===== src/rtl/mem_if_axi_lite_master_if.sv =====
// AXI4-Lite bus bundle between a single-outstanding master and its slave memory.
// The master modport drives the address/data/valid side; the slave drives readies and responses.
interface mem_if_axi_lite_master_if #(
  parameter int ADDR_WIDTH = 32,
  parameter int DATA_WIDTH = 32
);
  logic [ADDR_WIDTH-1:0]   awaddr;
  logic [2:0]              awprot;
  logic                    awvalid;
  logic                    awready;
  logic [DATA_WIDTH-1:0]   wdata;
  logic [DATA_WIDTH/8-1:0] wstrb;
  logic                    wvalid;
  logic                    wready;
  logic [1:0]              bresp;
  logic                    bvalid;
  logic                    bready;
  logic [ADDR_WIDTH-1:0]   araddr;
  logic [2:0]              arprot;
  logic                    arvalid;
  logic                    arready;
  logic [DATA_WIDTH-1:0]   rdata;
  logic [1:0]              rresp;
  logic                    rvalid;
  logic                    rready;

  modport master (
    output awaddr, awprot, awvalid, input awready,
    output wdata, wstrb, wvalid, input wready,
    input bresp, bvalid, output bready,
    output araddr, arprot, arvalid, input arready,
    input rdata, rresp, rvalid, output rready
  );

  modport slave (
    input awaddr, awprot, awvalid, output awready,
    input wdata, wstrb, wvalid, output wready,
    output bresp, bvalid, input bready,
    input araddr, arprot, arvalid, output arready,
    output rdata, rresp, rvalid, input rready
  );
endinterface


===== src/rtl/mem_if_axi_lite_master.sv =====
// Core req/gnt/rvalid memory port to AXI4-Lite master bridge, one transaction in flight.
// Every granted request produces exactly one rvalid_o pulse unless reset aborts it.
module mem_if_axi_lite_master #(
  parameter int         ADDR_WIDTH = 32,
  parameter int         DATA_WIDTH = 32,
  parameter logic [2:0] AXI_PROT   = 3'b000,
  parameter bit         ALIGN_ADDR = 1'b1
) (
  input  logic                    clk,
  input  logic                    rst_n,
  input  logic                    req_i,
  output logic                    gnt_o,
  input  logic [ADDR_WIDTH-1:0]   addr_i,
  input  logic                    we_i,
  input  logic [DATA_WIDTH/8-1:0] be_i,
  input  logic [DATA_WIDTH-1:0]   wdata_i,
  output logic                    rvalid_o,
  output logic [DATA_WIDTH-1:0]   rdata_o,
  output logic                    err_o,
  mem_if_axi_lite_master_if.master m_axi
);
  typedef enum logic [2:0] {
    IDLE  = 3'd0,
    RD_A  = 3'd1,
    RD_R  = 3'd2,
    WR_AW = 3'd3,
    WR_B  = 3'd4,
    DONE  = 3'd5
  } state_t;

  state_t                  state_reg, state_next;
  logic [ADDR_WIDTH-1:0]   addr_reg;
  logic [ADDR_WIDTH-1:0]   addr_aligned;
  logic [DATA_WIDTH-1:0]   wdata_reg;
  logic [DATA_WIDTH/8-1:0] strb_reg;
  logic [DATA_WIDTH-1:0]   rdata_reg;
  logic                    err_reg;
  logic                    aw_done_reg;
  logic                    w_done_reg;
  logic                    aw_hs, w_hs, r_hs, b_hs;

  // Address bits [1:0] are forced to zero bit by bit when alignment is enabled.
  genvar gi;
  generate
    for (gi = 0; gi < ADDR_WIDTH; gi++) begin : g_align
      if (ALIGN_ADDR && gi < 2) begin : g_zero
        assign addr_aligned[gi] = 1'b0;
      end else begin : g_pass
        assign addr_aligned[gi] = addr_i[gi];
      end
    end
  endgenerate

  assign aw_hs = m_axi.awvalid & m_axi.awready;
  assign w_hs  = m_axi.wvalid  & m_axi.wready;
  assign r_hs  = m_axi.rvalid  & m_axi.rready;
  assign b_hs  = m_axi.bvalid  & m_axi.bready;

  always_ff @(posedge clk or negedge rst_n) begin
    if (!rst_n) begin
      state_reg <= IDLE;
    end else begin
      state_reg <= state_next;
    end
  end

  always_comb begin
    state_next = state_reg;
    case (state_reg)
      IDLE:    if (req_i) state_next = we_i ? WR_AW : RD_A;
      RD_A:    if (m_axi.arready) state_next = RD_R;
      RD_R:    if (m_axi.rvalid) state_next = DONE;
      // AW and W complete independently; leave once both have been accepted.
      WR_AW:   if ((aw_done_reg | aw_hs) & (w_done_reg | w_hs)) state_next = WR_B;
      WR_B:    if (m_axi.bvalid) state_next = DONE;
      DONE:    state_next = IDLE;
      default: state_next = IDLE;
    endcase
  end

  always_comb begin
    gnt_o         = 1'b0;
    m_axi.arvalid = 1'b0;
    m_axi.rready  = 1'b0;
    m_axi.awvalid = 1'b0;
    m_axi.wvalid  = 1'b0;
    m_axi.bready  = 1'b0;
    rvalid_o      = 1'b0;
    err_o         = 1'b0;
    case (state_reg)
      IDLE:  gnt_o = req_i;
      RD_A:  m_axi.arvalid = 1'b1;
      RD_R:  m_axi.rready = 1'b1;
      WR_AW: begin
        m_axi.awvalid = ~aw_done_reg;
        m_axi.wvalid  = ~w_done_reg;
      end
      WR_B:  m_axi.bready = 1'b1;
      DONE: begin
        rvalid_o = 1'b1;
        err_o    = err_reg;
      end
      default: ;
    endcase
  end

  // Payload registers only change on grant, so every channel stays stable while valid.
  always_ff @(posedge clk or negedge rst_n) begin
    if (!rst_n) begin
      addr_reg    <= '0;
      wdata_reg   <= '0;
      strb_reg    <= '0;
      rdata_reg   <= '0;
      err_reg     <= 1'b0;
      aw_done_reg <= 1'b0;
      w_done_reg  <= 1'b0;
    end else begin
      if (gnt_o) begin
        addr_reg    <= addr_aligned;
        wdata_reg   <= wdata_i;
        strb_reg    <= be_i;
        aw_done_reg <= 1'b0;
        w_done_reg  <= 1'b0;
      end
      if (aw_hs) aw_done_reg <= 1'b1;
      if (w_hs)  w_done_reg  <= 1'b1;
      if (r_hs) begin
        rdata_reg <= m_axi.rdata;
        err_reg   <= (m_axi.rresp != 2'b00);
      end
      if (b_hs) err_reg <= (m_axi.bresp != 2'b00);
    end
  end

  assign m_axi.awaddr = addr_reg;
  assign m_axi.araddr = addr_reg;
  assign m_axi.awprot = AXI_PROT;
  assign m_axi.arprot = AXI_PROT;
  assign m_axi.wdata  = wdata_reg;
  assign m_axi.wstrb  = strb_reg;
  assign rdata_o      = rdata_reg;
endmodule


===== src/flat_wrapper.sv =====
// flat-port wrapper written by rule: the top's interface ports become plain ports
module mem_if_axi_lite_master_flat 
#(
  parameter int         ADDR_WIDTH = 32,
  parameter int         DATA_WIDTH = 32,
  parameter logic [2:0] AXI_PROT   = 3'b000,
  parameter bit         ALIGN_ADDR = 1'b1
)
  (clk, rst_n, req_i, gnt_o, addr_i, we_i, be_i, wdata_i, rvalid_o, rdata_o, err_o, m_axi_awaddr, m_axi_awprot, m_axi_awvalid, m_axi_awready, m_axi_wdata, m_axi_wstrb, m_axi_wvalid, m_axi_wready, m_axi_bresp, m_axi_bvalid, m_axi_bready, m_axi_araddr, m_axi_arprot, m_axi_arvalid, m_axi_arready, m_axi_rdata, m_axi_rresp, m_axi_rvalid, m_axi_rready);
  mem_if_axi_lite_master_if #(.ADDR_WIDTH(ADDR_WIDTH), .DATA_WIDTH(DATA_WIDTH)) m_axi_i ();
  input  logic clk;
  input  logic rst_n;
  input  logic req_i;
  output logic gnt_o;
  input  logic [ADDR_WIDTH-1:0] addr_i;
  input  logic we_i;
  input  logic [DATA_WIDTH/8-1:0] be_i;
  input  logic [DATA_WIDTH-1:0] wdata_i;
  output logic rvalid_o;
  output logic [DATA_WIDTH-1:0] rdata_o;
  output logic err_o;
  output wire logic [$bits(m_axi_i.awaddr)-1:0] m_axi_awaddr;
  output wire logic [$bits(m_axi_i.awprot)-1:0] m_axi_awprot;
  output wire logic [$bits(m_axi_i.awvalid)-1:0] m_axi_awvalid;
  input wire logic [$bits(m_axi_i.awready)-1:0] m_axi_awready;
  output wire logic [$bits(m_axi_i.wdata)-1:0] m_axi_wdata;
  output wire logic [$bits(m_axi_i.wstrb)-1:0] m_axi_wstrb;
  output wire logic [$bits(m_axi_i.wvalid)-1:0] m_axi_wvalid;
  input wire logic [$bits(m_axi_i.wready)-1:0] m_axi_wready;
  input wire logic [$bits(m_axi_i.bresp)-1:0] m_axi_bresp;
  input wire logic [$bits(m_axi_i.bvalid)-1:0] m_axi_bvalid;
  output wire logic [$bits(m_axi_i.bready)-1:0] m_axi_bready;
  output wire logic [$bits(m_axi_i.araddr)-1:0] m_axi_araddr;
  output wire logic [$bits(m_axi_i.arprot)-1:0] m_axi_arprot;
  output wire logic [$bits(m_axi_i.arvalid)-1:0] m_axi_arvalid;
  input wire logic [$bits(m_axi_i.arready)-1:0] m_axi_arready;
  input wire logic [$bits(m_axi_i.rdata)-1:0] m_axi_rdata;
  input wire logic [$bits(m_axi_i.rresp)-1:0] m_axi_rresp;
  input wire logic [$bits(m_axi_i.rvalid)-1:0] m_axi_rvalid;
  output wire logic [$bits(m_axi_i.rready)-1:0] m_axi_rready;
  assign m_axi_awaddr = m_axi_i.awaddr;
  assign m_axi_awprot = m_axi_i.awprot;
  assign m_axi_awvalid = m_axi_i.awvalid;
  assign m_axi_i.awready = m_axi_awready;
  assign m_axi_wdata = m_axi_i.wdata;
  assign m_axi_wstrb = m_axi_i.wstrb;
  assign m_axi_wvalid = m_axi_i.wvalid;
  assign m_axi_i.wready = m_axi_wready;
  assign m_axi_i.bresp = m_axi_bresp;
  assign m_axi_i.bvalid = m_axi_bvalid;
  assign m_axi_bready = m_axi_i.bready;
  assign m_axi_araddr = m_axi_i.araddr;
  assign m_axi_arprot = m_axi_i.arprot;
  assign m_axi_arvalid = m_axi_i.arvalid;
  assign m_axi_i.arready = m_axi_arready;
  assign m_axi_i.rdata = m_axi_rdata;
  assign m_axi_i.rresp = m_axi_rresp;
  assign m_axi_i.rvalid = m_axi_rvalid;
  assign m_axi_rready = m_axi_i.rready;
  mem_if_axi_lite_master #(.ADDR_WIDTH(ADDR_WIDTH), .DATA_WIDTH(DATA_WIDTH), .AXI_PROT(AXI_PROT), .ALIGN_ADDR(ALIGN_ADDR)) u_core (.clk(clk), .rst_n(rst_n), .req_i(req_i), .gnt_o(gnt_o), .addr_i(addr_i), .we_i(we_i), .be_i(be_i), .wdata_i(wdata_i), .rvalid_o(rvalid_o), .rdata_o(rdata_o), .err_o(err_o), .m_axi(m_axi_i));
endmodule

===== config.mk =====
export PLATFORM = ihp-sg13g2
export DESIGN_NAME = mem_if_axi_lite_master_flat
export DESIGN_NICKNAME = d
export VERILOG_FILES = /design/src/rtl/mem_if_axi_lite_master_if.sv /design/src/rtl/mem_if_axi_lite_master.sv /design/src/flat_wrapper.sv
export SDC_FILE = /design/constraint.sdc
export NUM_CORES = 1
export LEC_CHECK = 0
export ABC_AREA = 1
export BUFFER_PORTS_ARGS = -buffer_cell sg13g2_buf_4
export CORE_ASPECT_RATIO = 1.25
export CORE_MARGIN = 20
export CORE_UTILIZATION = 35
export DETAILED_ROUTE_END_ITERATION = 6
export GPL_ROUTABILITY_DRIVEN = 0
export RECOVER_POWER = 100
export SYNTH_ARGS = -nofsm -noshare
export SYNTH_HDL_FRONTEND = slang
export SYNTH_SLANG_ARGS = --single-unit

===== constraint.sdc =====
create_clock -name clk -period 2.7 [get_ports clk]
set_input_delay 0.135 -clock clk [delete_from_list [all_inputs] [get_ports clk]]
set_output_delay 0.135 -clock clk [all_outputs]
set_load 0.02 [all_outputs]

===== ihp-sg13g2_excerpts/config.mk =====
# Some lines of ihp-sg13g2/config.mk
# A value set with ?= is a default, which the design's own settings replace.
export DONT_USE_CELLS += \
sg13g2_lgcp_1 \
sg13g2_sighold \
sg13g2_slgcp_1 \
sg13g2_dfrbp_2
export IO_PLACER_V ?= Metal2
export IO_PLACER_H ?= Metal3
export CORE_MARGIN ?= 17.5
export PLACE_DENSITY ?= 0.65
export MIN_ROUTING_LAYER    ?= Metal2
export MAX_ROUTING_LAYER    ?= Metal5

===== ihp-sg13g2_excerpts/tech.lef =====
# Some lines of ihp-sg13g2/lef/sg13g2_tech.lef
LAYER Metal1
  TYPE ROUTING ;
  DIRECTION HORIZONTAL ;
  PITCH 0.42 ;
  WIDTH 0.16 ;
END Metal1
LAYER Metal2
  TYPE ROUTING ;
  DIRECTION VERTICAL ;
  PITCH 0.48 ;
  WIDTH 0.20 ;
END Metal2
LAYER Metal3
  TYPE ROUTING ;
  DIRECTION HORIZONTAL ;
  PITCH 0.42 ;
  WIDTH 0.20 ;
END Metal3
LAYER Metal4
  TYPE ROUTING ;
  DIRECTION VERTICAL ;
  PITCH 0.48 ;
  WIDTH 0.20 ;
END Metal4
LAYER Metal5
  TYPE ROUTING ;
  DIRECTION HORIZONTAL ;
  PITCH 0.42 ;
  WIDTH 0.20 ;
END Metal5
# Some lines of ihp-sg13g2/lef/sg13g2_stdcell.lef
SITE CoreSite
  CLASS CORE ;
  SIZE 0.48 BY 3.78 ;
END CoreSite

===== ihp-sg13g2_excerpts/setRC.tcl =====
# Some lines of ihp-sg13g2/setRC.tcl
# Resistance in kohm and capacitance in pF, per um of wire. Final timing uses extracted values instead.
set_layer_rc -layer Metal2 -resistance 2.53519E-03 -capacitance 1.69121E-04
set_layer_rc -layer Metal3 -resistance 1.54329E-03 -capacitance 1.82832E-04
set_layer_rc -layer Metal4 -resistance 6.31424E-04 -capacitance 1.66454E-04
set_layer_rc -layer Metal5 -resistance 6.84051E-04 -capacitance 8.57431E-05
set_wire_rc -signal -resistance 2.07259E-03 -capacitance 1.73072E-04
set_wire_rc -clock -resistance 2.48603E-03 -capacitance 1.44812E-04

===== ihp-sg13g2_excerpts/cells.lib =====
/* An excerpt, not the whole library; the values are those that the flow read. It holds, for a
   selection of cell families, the type with the most instances after synthesis (run 1). Some cells
   of the worst setup path after synthesis (run 1) are included. Delay tables are given for some
   arcs of that path, cut to the rows and columns near its slews and loads. Of an arc's conditions,
   only those that set its delay on the path are kept. Further tables are examples, with their first
   few index points only. Everything else is left out. */
/* ihp-sg13g2/lib/sg13g2_stdcell_typ_1p20V_25C.lib */
library (sg13g2_stdcell_typ_1p20V_25C) {
  delay_model : table_lookup;
  capacitive_load_unit (1,pf);
  leakage_power_unit : "1pW";
  time_unit : "1ns";
  voltage_unit : "1V";
  input_threshold_pct_fall : 50;
  input_threshold_pct_rise : 50;
  nom_temperature : 25;
  nom_voltage : 1.2;
  output_threshold_pct_fall : 50;
  output_threshold_pct_rise : 50;
  slew_lower_threshold_pct_fall : 20;
  slew_lower_threshold_pct_rise : 20;
  slew_upper_threshold_pct_fall : 80;
  slew_upper_threshold_pct_rise : 80;
  operating_conditions (sg13g2_stdcell_typ_1p20V_25C) {
    process : 1;
    temperature : 25;
    voltage : 1.2;
  }
  power_lut_template (POWER_7x7ds1) {
    variable_1 : input_transition_time;
    variable_2 : total_output_net_capacitance;
  }
  lu_table_template (TIMING_DELAY_7x7ds1) {
    variable_1 : input_net_transition;
    variable_2 : total_output_net_capacitance;
  }
  power_lut_template (passive_POWER_7x1ds1) {
    variable_1 : input_transition_time;
  }
  cell (sg13g2_buf_1) {
    area : 7.2576;
    cell_leakage_power : 110.317;
    pin (X) {
      direction : "output";
      function : "A";
    }
    pin (A) {
      direction : "input";
      capacitance : 0.00226339;
    }
  }
  cell (sg13g2_buf_8) {
    area : 23.5872;
    pin (X) {
      direction : "output";
      function : "A";
      timing () {
        related_pin : "A";
        timing_sense : positive_unate;
        timing_type : combinational;
        cell_fall (TIMING_DELAY_7x7ds1) {
          index_1 ("0.0966, 0.174");
          index_2 ("0.001, 0.1872, 0.312");
          values ( \
            "0.100198, 0.166951, 0.202729", \
            "0.124937, 0.193854, 0.229647" \
          );
        }
      }
    }
    pin (A) {
      direction : "input";
      capacitance : 0.00856578;
    }
  }
  cell (sg13g2_dfrbpq_1) {
    area : 48.9888;
    cell_leakage_power : 510.516;
    pin (Q) {
      direction : "output";
      function : "IQ";
      timing () {
        related_pin : "CLK";
        timing_sense : non_unate;
        timing_type : rising_edge;
        cell_rise (TIMING_DELAY_7x7ds1) {
          index_1 ("0.0186, 0.0966, 0.174");
          index_2 ("0.0234, 0.039, 0.0648");
          values ( \
            "0.221556, 0.264872, 0.336742", \
            "0.259702, 0.303134, 0.374646", \
            "0.28525, 0.328671, 0.400172" \
          );
        }
      }
    }
    pin (CLK) {
      direction : "input";
      capacitance : 0.00276968;
      internal_power () {
        rise_power (passive_POWER_7x1ds1) {
          index_1 ("0.0186, 0.0966, 0.174");
          values ( \
            "0.0110468, 0.0106605, 0.0106869" \
          );
        }
      }
    }
    pin (D) {
      direction : "input";
      capacitance : 0.00141962;
    }
    pin (RESET_B) {
      direction : "input";
      capacitance : 0.00508666;
    }
    ff (IQ,IQN) {
      clear : "RESET_B'";
      clocked_on : "CLK";
      next_state : "D";
    }
  }
  cell (sg13g2_inv_4) {
    area : 10.8864;
    pin (Y) {
      direction : "output";
      function : "!(A)";
      timing () {
        related_pin : "A";
        timing_sense : negative_unate;
        timing_type : combinational;
        cell_fall (TIMING_DELAY_7x7ds1) {
          index_1 ("0.0966, 0.174");
          index_2 ("0.001, 0.0936, 0.156");
          values ( \
            "0.0319803, 0.117677, 0.155566", \
            "0.0399339, 0.151627, 0.196367" \
          );
        }
      }
    }
    pin (A) {
      direction : "input";
      capacitance : 0.0112211;
    }
  }
  cell (sg13g2_mux2_1) {
    area : 18.144;
    cell_leakage_power : 246.339;
    pin (X) {
      direction : "output";
      function : "(!S*A0)+(S*A1)";
      timing () {
        related_pin : "S";
        timing_sense : negative_unate;
        timing_type : combinational;
        when : "(A0 * !A1)";
        cell_rise (TIMING_DELAY_7x7ds1) {
          index_1 ("0.0186, 0.0966");
          index_2 ("0.001, 0.0234");
          values ( \
            "0.115562, 0.184804", \
            "0.148863, 0.218209" \
          );
        }
      }
      internal_power () {
        related_pin : "S";
        rise_power (POWER_7x7ds1) {
          index_1 ("0.0186, 0.0966, 0.174");
          index_2 ("0.001, 0.0234, 0.039");
          values ( \
            "0.00907677, 0.00945737, 0.00948487", \
            "0.00898543, 0.00934673, 0.00940513", \
            "0.00895423, 0.00924473, 0.00930633" \
          );
        }
      }
    }
    pin (A0) {
      direction : "input";
      capacitance : 0.00278055;
    }
    pin (A1) {
      direction : "input";
      capacitance : 0.00288461;
    }
    pin (S) {
      direction : "input";
      capacitance : 0.00505031;
    }
  }
  cell (sg13g2_nand2_2) {
    area : 10.8864;
    pin (Y) {
      direction : "output";
      function : "!(A*B)";
      timing () {
        related_pin : "A";
        timing_sense : negative_unate;
        timing_type : combinational;
        cell_fall (TIMING_DELAY_7x7ds1) {
          index_1 ("0.0966, 0.174, 0.3294, 0.6408");
          index_2 ("0.001, 0.0468, 0.078");
          values ( \
            "0.0486642, 0.169885, 0.237191", \
            "0.0604594, 0.205843, 0.277278", \
            "0.0763355, 0.262417, 0.345925", \
            "0.099341, 0.346731, 0.452737" \
          );
        }
      }
    }
    pin (A) {
      direction : "input";
      capacitance : 0.00559162;
    }
    pin (B) {
      direction : "input";
      capacitance : 0.00571313;
    }
  }
  cell (sg13g2_nor3_2) {
    area : 16.3296;
    pin (Y) {
      direction : "output";
      function : "!(A+B+C)";
      timing () {
        related_pin : "C";
        timing_sense : negative_unate;
        timing_type : combinational;
        cell_rise (TIMING_DELAY_7x7ds1) {
          index_1 ("0.0186, 0.0966, 0.174");
          index_2 ("0.001, 0.0468, 0.078");
          values ( \
            "0.0462979, 0.253526, 0.390759", \
            "0.0695274, 0.282839, 0.420789", \
            "0.0837911, 0.313448, 0.451341" \
          );
        }
      }
    }
    pin (A) {
      direction : "input";
      capacitance : 0.00575969;
    }
    pin (B) {
      direction : "input";
      capacitance : 0.0057518;
    }
    pin (C) {
      direction : "input";
      capacitance : 0.00557185;
    }
  }
}

## After elaboration in Yosys (flattened, before gate mapping)

Cells that the tools add are included.

- Bits in registers: 104
- Input bits: 113
- Output and inout bits: 146
- Word-level logic and storage cells: 54

- Eq/ne operators: 10
- Muxes and demuxes: 20
- Bitwise gates (word level): 9
- Reduce and logical (&&, ||, !) cells: 7

Operator list:

| cell | count |
|---|---|
| 2-to-1 mux 3 bit | 5 |
| case mux 3 bit (5 select lines) | 1 |
| 2-to-1 mux 1 bit | 13 |
| nonzero test 2 bit | 5 |
| != test 2 bit (second input constant) | 4 |
| equality test 3 x 2 -> 1 bit (second input constant) | 2 |
| equality test 3 bit (second input constant) | 2 |
| AND 1 bit | 5 |
| AND reduction 5 bit | 1 |
| equality test 3 x 1 -> 1 bit (second input constant) | 1 |
| zero test 3 bit | 1 |
| 2-to-1 mux 2 bit | 1 |
| != test 2 x 1 -> 1 bit (second input constant) | 1 |
| NOT 1 bit | 2 |
| OR 1 bit | 2 |

## Depth between registers and ports, before layout

Gate-level depths: netlist (run 1).

- Depth after elaboration: 7
- Gate-level depth with buffers: 8
- Gate-level depth less buffers: 8

## Worst setup path after synthesis (run 1)

Ideal clock, no wire load.

- Path type: register to register
- Start point: reg u_core.state_reg[1]
- End point: reg u_core.rdata_reg[10] (netlist: u_core.rdata_o[10])
- Library setup time: 0.119 ns
- Arrival: 0.941 ns
- Data required time: 2.581 ns
- Setup slack: 1.641 ns
- Stages on the path, launching flop included: 6
- Path buffers: 1
- Clock period less this slack: 1.059 ns
- Cell sequence: dfrbpq_1 -> inv_4 -> nor3_2 -> nand2_2 -> buf_8 -> mux2_1

- Word-level cells in the longest chain between the ends: 3

Ends and longest elaborated chain:

| element | line | source |
|---|---|---|
| from (decl) | mem_if_axi_lite_master.sv:31 | `state_t state_reg, state_next;` |
| from (signal assigned) | mem_if_axi_lite_master.sv:63 | `state_reg <= state_next;` |
| equality test 3 x 2 -> 1 bit | mem_if_axi_lite_master.sv:90 | `case (state_reg)` |
| 2-to-1 mux 1 bit | mem_if_axi_lite_master.sv:90 |  |
| named net m_axi_rready | flat_wrapper.sv:40 | `output wire logic [$bits(m_axi_i.rready)-1:0] m_axi_rready;` |
| AND 1 bit | mem_if_axi_lite_master.sv:56 | `assign r_hs = m_axi.rvalid & m_axi.rready;` |
| to (signal assigned) | mem_if_axi_lite_master.sv:128 | `rdata_reg <= m_axi.rdata;` |
| to (decl) | mem_if_axi_lite_master.sv:36 | `logic [DATA_WIDTH-1:0] rdata_reg;` |

The timed path passes the listed nets, and every way through them passes these cells.
A chain may end at the register's enable or synchronous reset.

## Worst setup path in the final report (run 1)

- Start point: reg u_core.state_reg[0]
- End point: out gnt_o

- Word-level cells in the longest chain between the ends: 2

Ends and longest elaborated chain:

| element | line | source |
|---|---|---|
| zero test 3 bit | mem_if_axi_lite_master.sv:90 |  |
| 2-to-1 mux 1 bit | mem_if_axi_lite_master.sv:90 |  |
| to (decl) | flat_wrapper.sv:14 | `output logic gnt_o;` |

Every way passes these cells.

## The excerpt's cells in the synthesized netlist (run 1)

Instances and area:

| cell | count | total area (µm²) |
|---|---|---|
| dfrbpq_1 | 104 | 5,094.8 |
| mux2_1 | 96 | 1,741.8 |
| buf_1 | 40 | 290.3 |
| buf_8 | 5 | 117.9 |
| nor3_2 | 1 | 16.3 |
| inv_4 | 1 | 10.9 |
| nand2_2 | 1 | 10.9 |
| other types (16) | 60 | 551.5 |
| all cells | 308 | 7,834.5 |

## Slew, load and delay along the worst setup path after synthesis (run 1)

Ideal clock, no wire load.

- Path type: register to register
- Launch clock arrival: 0.0000 ns

Arcs:

| cell | timing arc | edge in and out | input slew (ns) | fanout | load capacitance (pF) | arc delay (ns) | output arrival (ns) |
|---|---|---|---|---|---|---|---|
| dfrbpq_1 | CLK->Q | rise->rise | 0.0000 | 8 | 0.0352 | 0.2453 | 0.2453 |
| inv_4 | A->Y | rise->fall | 0.1505 | 4 | 0.0145 | 0.0526 | 0.2980 |
| nor3_2 | C->Y | fall->rise | 0.0378 | 3 | 0.0286 | 0.1778 | 0.4758 |
| nand2_2 | A->Y | rise->fall | 0.2129 | 7 | 0.0410 | 0.2004 | 0.6762 |
| buf_8 | A->X | fall->fall | 0.1607 | 10 | 0.0500 | 0.1387 | 0.8149 |
| mux2_1 | S->X | fall->rise | 0.0391 | 1 | 0.0014 | 0.1256 | 0.9405 |

- Arrival: 0.9405 ns
- Data required time: 2.5812 ns
- Setup slack: 1.6407 ns

==> results of run 1 <==
-- power by group --
group          switching (W)  total [W]  internal [W]
sequential          0.000276    0.00342       0.00315
clock               0.000443    0.00134      0.000895
combinational        0.00119    0.00212      0.000922
-- cells in the final DEF, fill, tap and decap left out, drive strengths merged, types with 4 or more instances in the layout --
| cell | n |
|---|---|
| nor3 | 5 |
| o21ai | 4 |
| mux2 | 98 |
| nand2 | 13 |
| buf | 294 |
| nor2 | 6 |
| nand3 | 7 |
| tielo | 10 |
| dfrbpq | 104 |
| inv | 18 |
-- worst min-delay path, cell delays in order --
cell     delay, ps
buf_4           60
nand2_1         40
o21ai_1         50
-- final timing paths --
check | startpoint | to | cells after the start
worst min-delay path | m_axi_awready | u_core.aw_done_reg | 3
min in group asynchronous | rst_n | u_core.m_axi.wdata[30] | 1
worst min register to register | u_core.w_done_reg | u_core.w_done_reg | 2
worst max-delay path | u_core.state_reg[0] | gnt_o | 4
max in group asynchronous | rst_n | u_core.m_axi.araddr[19] | 4
worst max register to register | u_core.state_reg[0] | u_core.m_axi.wdata[17] | 5
-- layout make-up --
type | instances | area, um2
clock buffer | 17 | 749
clock inverter | 8 | 43.5
fill | 1203 | 10700
inverter | 10 | 54.4
multi-input combinational | 141 | 2140
sequential | 104 | 5090
tie | 10 | 72.6
timing repair buffer | 278 | 2820
-- through the flow --
step                      worst slack, ps  cells
after global placement               1190    542
after global routing                  481    568
after CTS                             996    568
after floorplan                      1640    317
final                                 766    568
after detailed placement             1100    542
-- timing repair --
item                                   CTS  global route
endpoints found under the hold margin    1             0
setup buffers                            0             0
hold buffers                             1             0
-- synth_stat cells --
master    number
nand3_1        7
inv_4          1
nor4_1         1
nor4_2         1
nor2_1         6
buf_2          6
nand2b_1       2
nor3_1         4
nand2_1       12
nand2_2        1
mux2_1        96
nor3_2         1
tielo          1
a22oi_1        1
buf_8          5
and2_1         1
inv_1          9
mux2_2         2
buf_1         40
dfrbpq_1     104
a21oi_1        2
o21ai_1        4
buf_16         1
-- cell families (layout without fill, tap and decap cells) --
| logic type | Yosys count | in the layout | synth area share |
|---|---|---|---|
| multiplexers | 98 | 98 | 0.227 |
| flip-flops | 104 | 104 | 0.650 |
| AO/OA/AOI/OAI | 7 | 7 | 0.00833 |
| other | 1 | 10 | 0.000926 |
| AND/OR/NAND/NOR | 36 | 36 | 0.0405 |
| buffers and inverters | 62 | 313 | 0.0725 |
-- layer usage --
layer	track usage	share of wire	vias up
Metal5	0	0	-
Metal4	0	0.0016	0
Metal3	0.116	0.45	11
Metal2	0.183	0.55	1458
Metal1	-	-	1599
==> qor.txt, run 1 <==
Tcrit/Tclk final: 0.716
CP bufs+invs: 3
final design instance area without fill: 11000 um2
failing checks: max-fanout violations
Critical Path Most Common Cell: buf_1
power consumption: 0.00688 W
Cell Rows: 43
critical path arrival: 1800 ps
total die area: 36000 um2
Die Y: 207 um
DP HPWL: 16300 um
DIE WIDTH: 174 um
syn_area_per_cell: 25.4 um2
Clock Tree Buf Depth: 2
vias in the first global route: 3443
Max transition margin: 0.731
Cell Chain, Critical Path: nor4_1 > buf_1 > buf_2 > buf_1
fin util: 0.506
max-fanout violation count: 1
delay-heaviest family, CP: buffers and inverters
Total GRT Usage: 0.0728
share of layout cells above drive strength 1: 0.227
Routed Antenna Nets: 0
CP endpoint kind: output pin
Residual DRC: 0
Syn. warnings: 1
Clock Skews: 3.73 ps
min cycle time layout: 1930 ps
initial antenna violation count: 0
TritonCTS clock tree: built
wl on Metal2: 10500 um
core area: 21700 um2
WS Path Type: flop to output pin
WL Metal4: 31 um
# diodes: 0
GRT overflow: 0
post-synth top area share: 0.650
first-pass GRT wire length: 27900 um
dominant cell type by area after synthesis: dfrbpq_1
Layout area overhead: 40.1%
worst vdd ir: 8.46 mV
post_cts resized: 0
maxcap violations: 0
Synth Register Bits: 104
Fin Hold WS: 26.6 ps
Root Buffer: buf_8
Distinct cells, synth: 23
Worst-path clk slew: 30 ps
Fin. Hold Viols: 0
CP Launch Type: flop
Boundary Pins: 259
Slew @ Worst Pin: 674 ps
Clk Latency, worst-skew pair: 300 ps
DRT Pass-1 Iters: 4
WL Metal3: 8720 um
HP Class: input port to flop
max-slew violation count: 0
post-layout net count: 675
Leak: 761 nW
total CTS buffers: 17
status: complete, but fails checks
WL/cell: 33.9 um
Port Buffers: 246
slowest stage delay, CP: 590 ps
unrepaired setup endpoints after global routing: no
cells after synthesis: 308
Reg2Reg Setup Slack: 860 ps
DR vias/cell: 5.40
crit-path max FO: 8
via count: 3068
pwr dens: 626 nW/um2
Initial DRC Count: 78
Num Clock Sinks: 104
H-tree levels: 4
DP Area: 11200 um2
slowest CP cell: nor4_1
synth top area cells: dfrbpq_1 (65%), mux2_1 (22%), buf_1 (3.7%), buf_8 (1.5%), nand2_1 (1.1%)
Seq/Total Area, Yosys: 0.650
Final setup violation count: 0
starting density of the core: 0.361
Synth Cell Area: 7830 um2
Fin Setup TNS: 0 ps
largest net degree at the start of global routing: 17
Req. time, crit path: 2570 ps
Tap Count: 0
final wirelength: 19200 um
fmax: 517 MHz
No activity file was read; power rests on OpenSTA's default activity.
==> run 2, diff against run 1 <==
PLACE_DENSITY = 0.67   (was default)
clock period = 1.6 ns   (was 2.7 ns; I/O delays follow)
==> qor.txt, run 2 (same netlist as run 1, synthesis figures left out) <==
min cycle time layout: 1460 ps
Tcrit/Tclk final: 0.915
share of layout cells above drive strength 1: 0.194
Fin Setup TNS: 0 ps
DP Area: 11200 um2
maxcap violations: 0
critical path arrival: 1640 ps
Leak: 700 nW
sw frac: 0.281
Residual DRC: 0
Routed Antenna Nets: 0
Req. time, crit path: 1780 ps
via count: 3481
Tap Count: 0
Final setup violation count: 0
starting density of the core: 0.361
vias in the first global route: 3947
worst setup path start: u_core.state_reg[1]
crit-path max FO: 8
Reg power frac: 0.491
Port Buffers: 246
core area: 21700 um2
hold path cells: 4
Layout area overhead: 62.1%
Slew @ Worst Pin: 284 ps
WL/cell: 31.8 um
first-pass GRT wire length: 31700 um
Root Buffer: buf_8
failing checks: max-fanout violations
Cell Rows: 43
Clk pwr share: 0.189
Reg area: 5100 um2
H-tree levels: 4
switching power: 0.00333 W
pwr dens: 934 nW/um2
fmax: 683 MHz
Fin. Hold Viols: 0
RR Endpoint: u_core.err_reg
Die Y: 207 um
crit path to: u_core.err_reg
Clock Tree Buf Depth: 2
Worst-path clk slew: 30 ps
HP Class: input port to flop
max-fanout violation count: 1
post-layout net count: 783
Worst R2R Start: u_core.state_reg[1]
Clk Latency, worst-skew pair: 300 ps
Initial DRC Count: 123
Comb power frac: 0.320
worst vdd ir: 5.77 mV
DP HPWL: 16400 um
unrepaired setup endpoints after global routing: no
Reg2Reg Setup Slack: 140 ps
initial antenna violation count: 0
CP Launch Type: flop
Num Clock Sinks: 104
most common cell after layout, fill and taps aside: buf_1
DR vias/cell: 5.15
Max transition margin: 0.887
final design instance area without fill: 12700 um2
status: complete, but fails checks
TritonCTS clock tree: built
GRT overflow: 0
multi-input logic area: 2150 um2
Reg2Reg Depth: 7
Boundary Pins: 259
Total GRT Usage: 0.0812
max-slew violation count: 0
Clock Skews: 7.17 ps
largest net degree at the start of global routing: 17
WS Path Type: flop to flop
total die area: 36000 um2
# diodes: 0
CP endpoint kind: flop
DIE WIDTH: 174 um
P_int: 0.00853 W
final wirelength: 21500 um
DRT Pass-1 Iters: 4
total CTS buffers: 17
fillers: 1049
most frequent cells in the layout: buf_1 (173), buf_4 (109), dlygate4sd3_1 (104)
## run 2: cell count changes in the layout (fill, tap and decap cells not counted), moves of 2 or more
cell and delta:
dlygate4sd3_1 +103, dfrbpq_2 +2, buf_1 +6, dfrbpq_1 -2
## run 2: per-stage QoR
stage / total power, W / hold slack, ps / utilization / std cells / setup WS (ps)
after floorplan: 0.00817 / 177 / - / 317 / 541
after global placement: 0.0105 / 261 / 0.518 / 547 / 362
after detailed placement: 0.0106 / 261 / 0.518 / 547 / 318
after CTS: 0.0130 / 42.1 / 0.633 / 676 / 108
after global routing: 0.0124 / 57.1 / 0.586 / 676 / 38.2
final: 0.0119 / 52.0 / 0.586 / 676 / 137
## run 2: area by class of cell
class / instances / area share
sequential: 104 / 0.401
timing repair buffer: 386 / 0.357
multi-input combinational: 141 / 0.169
clock buffer: 17 / 0.0590
tie: 10 / 0.00571
inverter: 10 / 0.00429
clock inverter: 8 / 0.00343
## run 2: power groups by stage
stage / Sequential, W / Combinational (W) / Clock [W]
after floorplan: 0.00643 / 0.00174 / 0
after global placement: 0.00591 / 0.00461 / 0
after detailed placement: 0.00593 / 0.00464 / 0
after CTS: 0.00591 / 0.00483 / 0.00229
after global routing: 0.00594 / 0.00407 / 0.00239
final: 0.00582 / 0.00380 / 0.00224
## run 2: how the worst min path moves through the flow
stage,start,endpoint,slack (ps)
floorplan,rst_n,u_core.aw_done_reg,180
global placement,m_axi_wready,u_core.w_done_reg,260
detailed placement,m_axi_awready,u_core.aw_done_reg,260
CTS,m_axi_bvalid,u_core.state_reg[2],40
global route,m_axi_bvalid,u_core.state_reg[2],60
finish,m_axi_bvalid,u_core.state_reg[2],50
## run 2: routing by layer
metal   up-vias  track usage  routed length, um
Metal5        -            0                  0
Metal4        0     0.000514                 89
Metal3       23        0.122               9080
Metal1     1818            -                  -
Metal2     1640        0.215              12300
## run 2: worst max-delay path, cell delays in order, from the launching register on
cell and delay (ps):
dfrbpq_2 220, inv_1 80, nor3_1 200, nand2_2 100, buf_1 190, a22oi_1 110
a21oi_1 70, dlygate4sd3_1 380
## run 2: what timing repair did
item / CTS / global route
setup buffers: 0 / 0
hold buffers: 104 / 0
gates resized for setup: 0 / 2
endpoints found under the hold margin: 102 / 0
setup endpoints to repair: 0 / 1
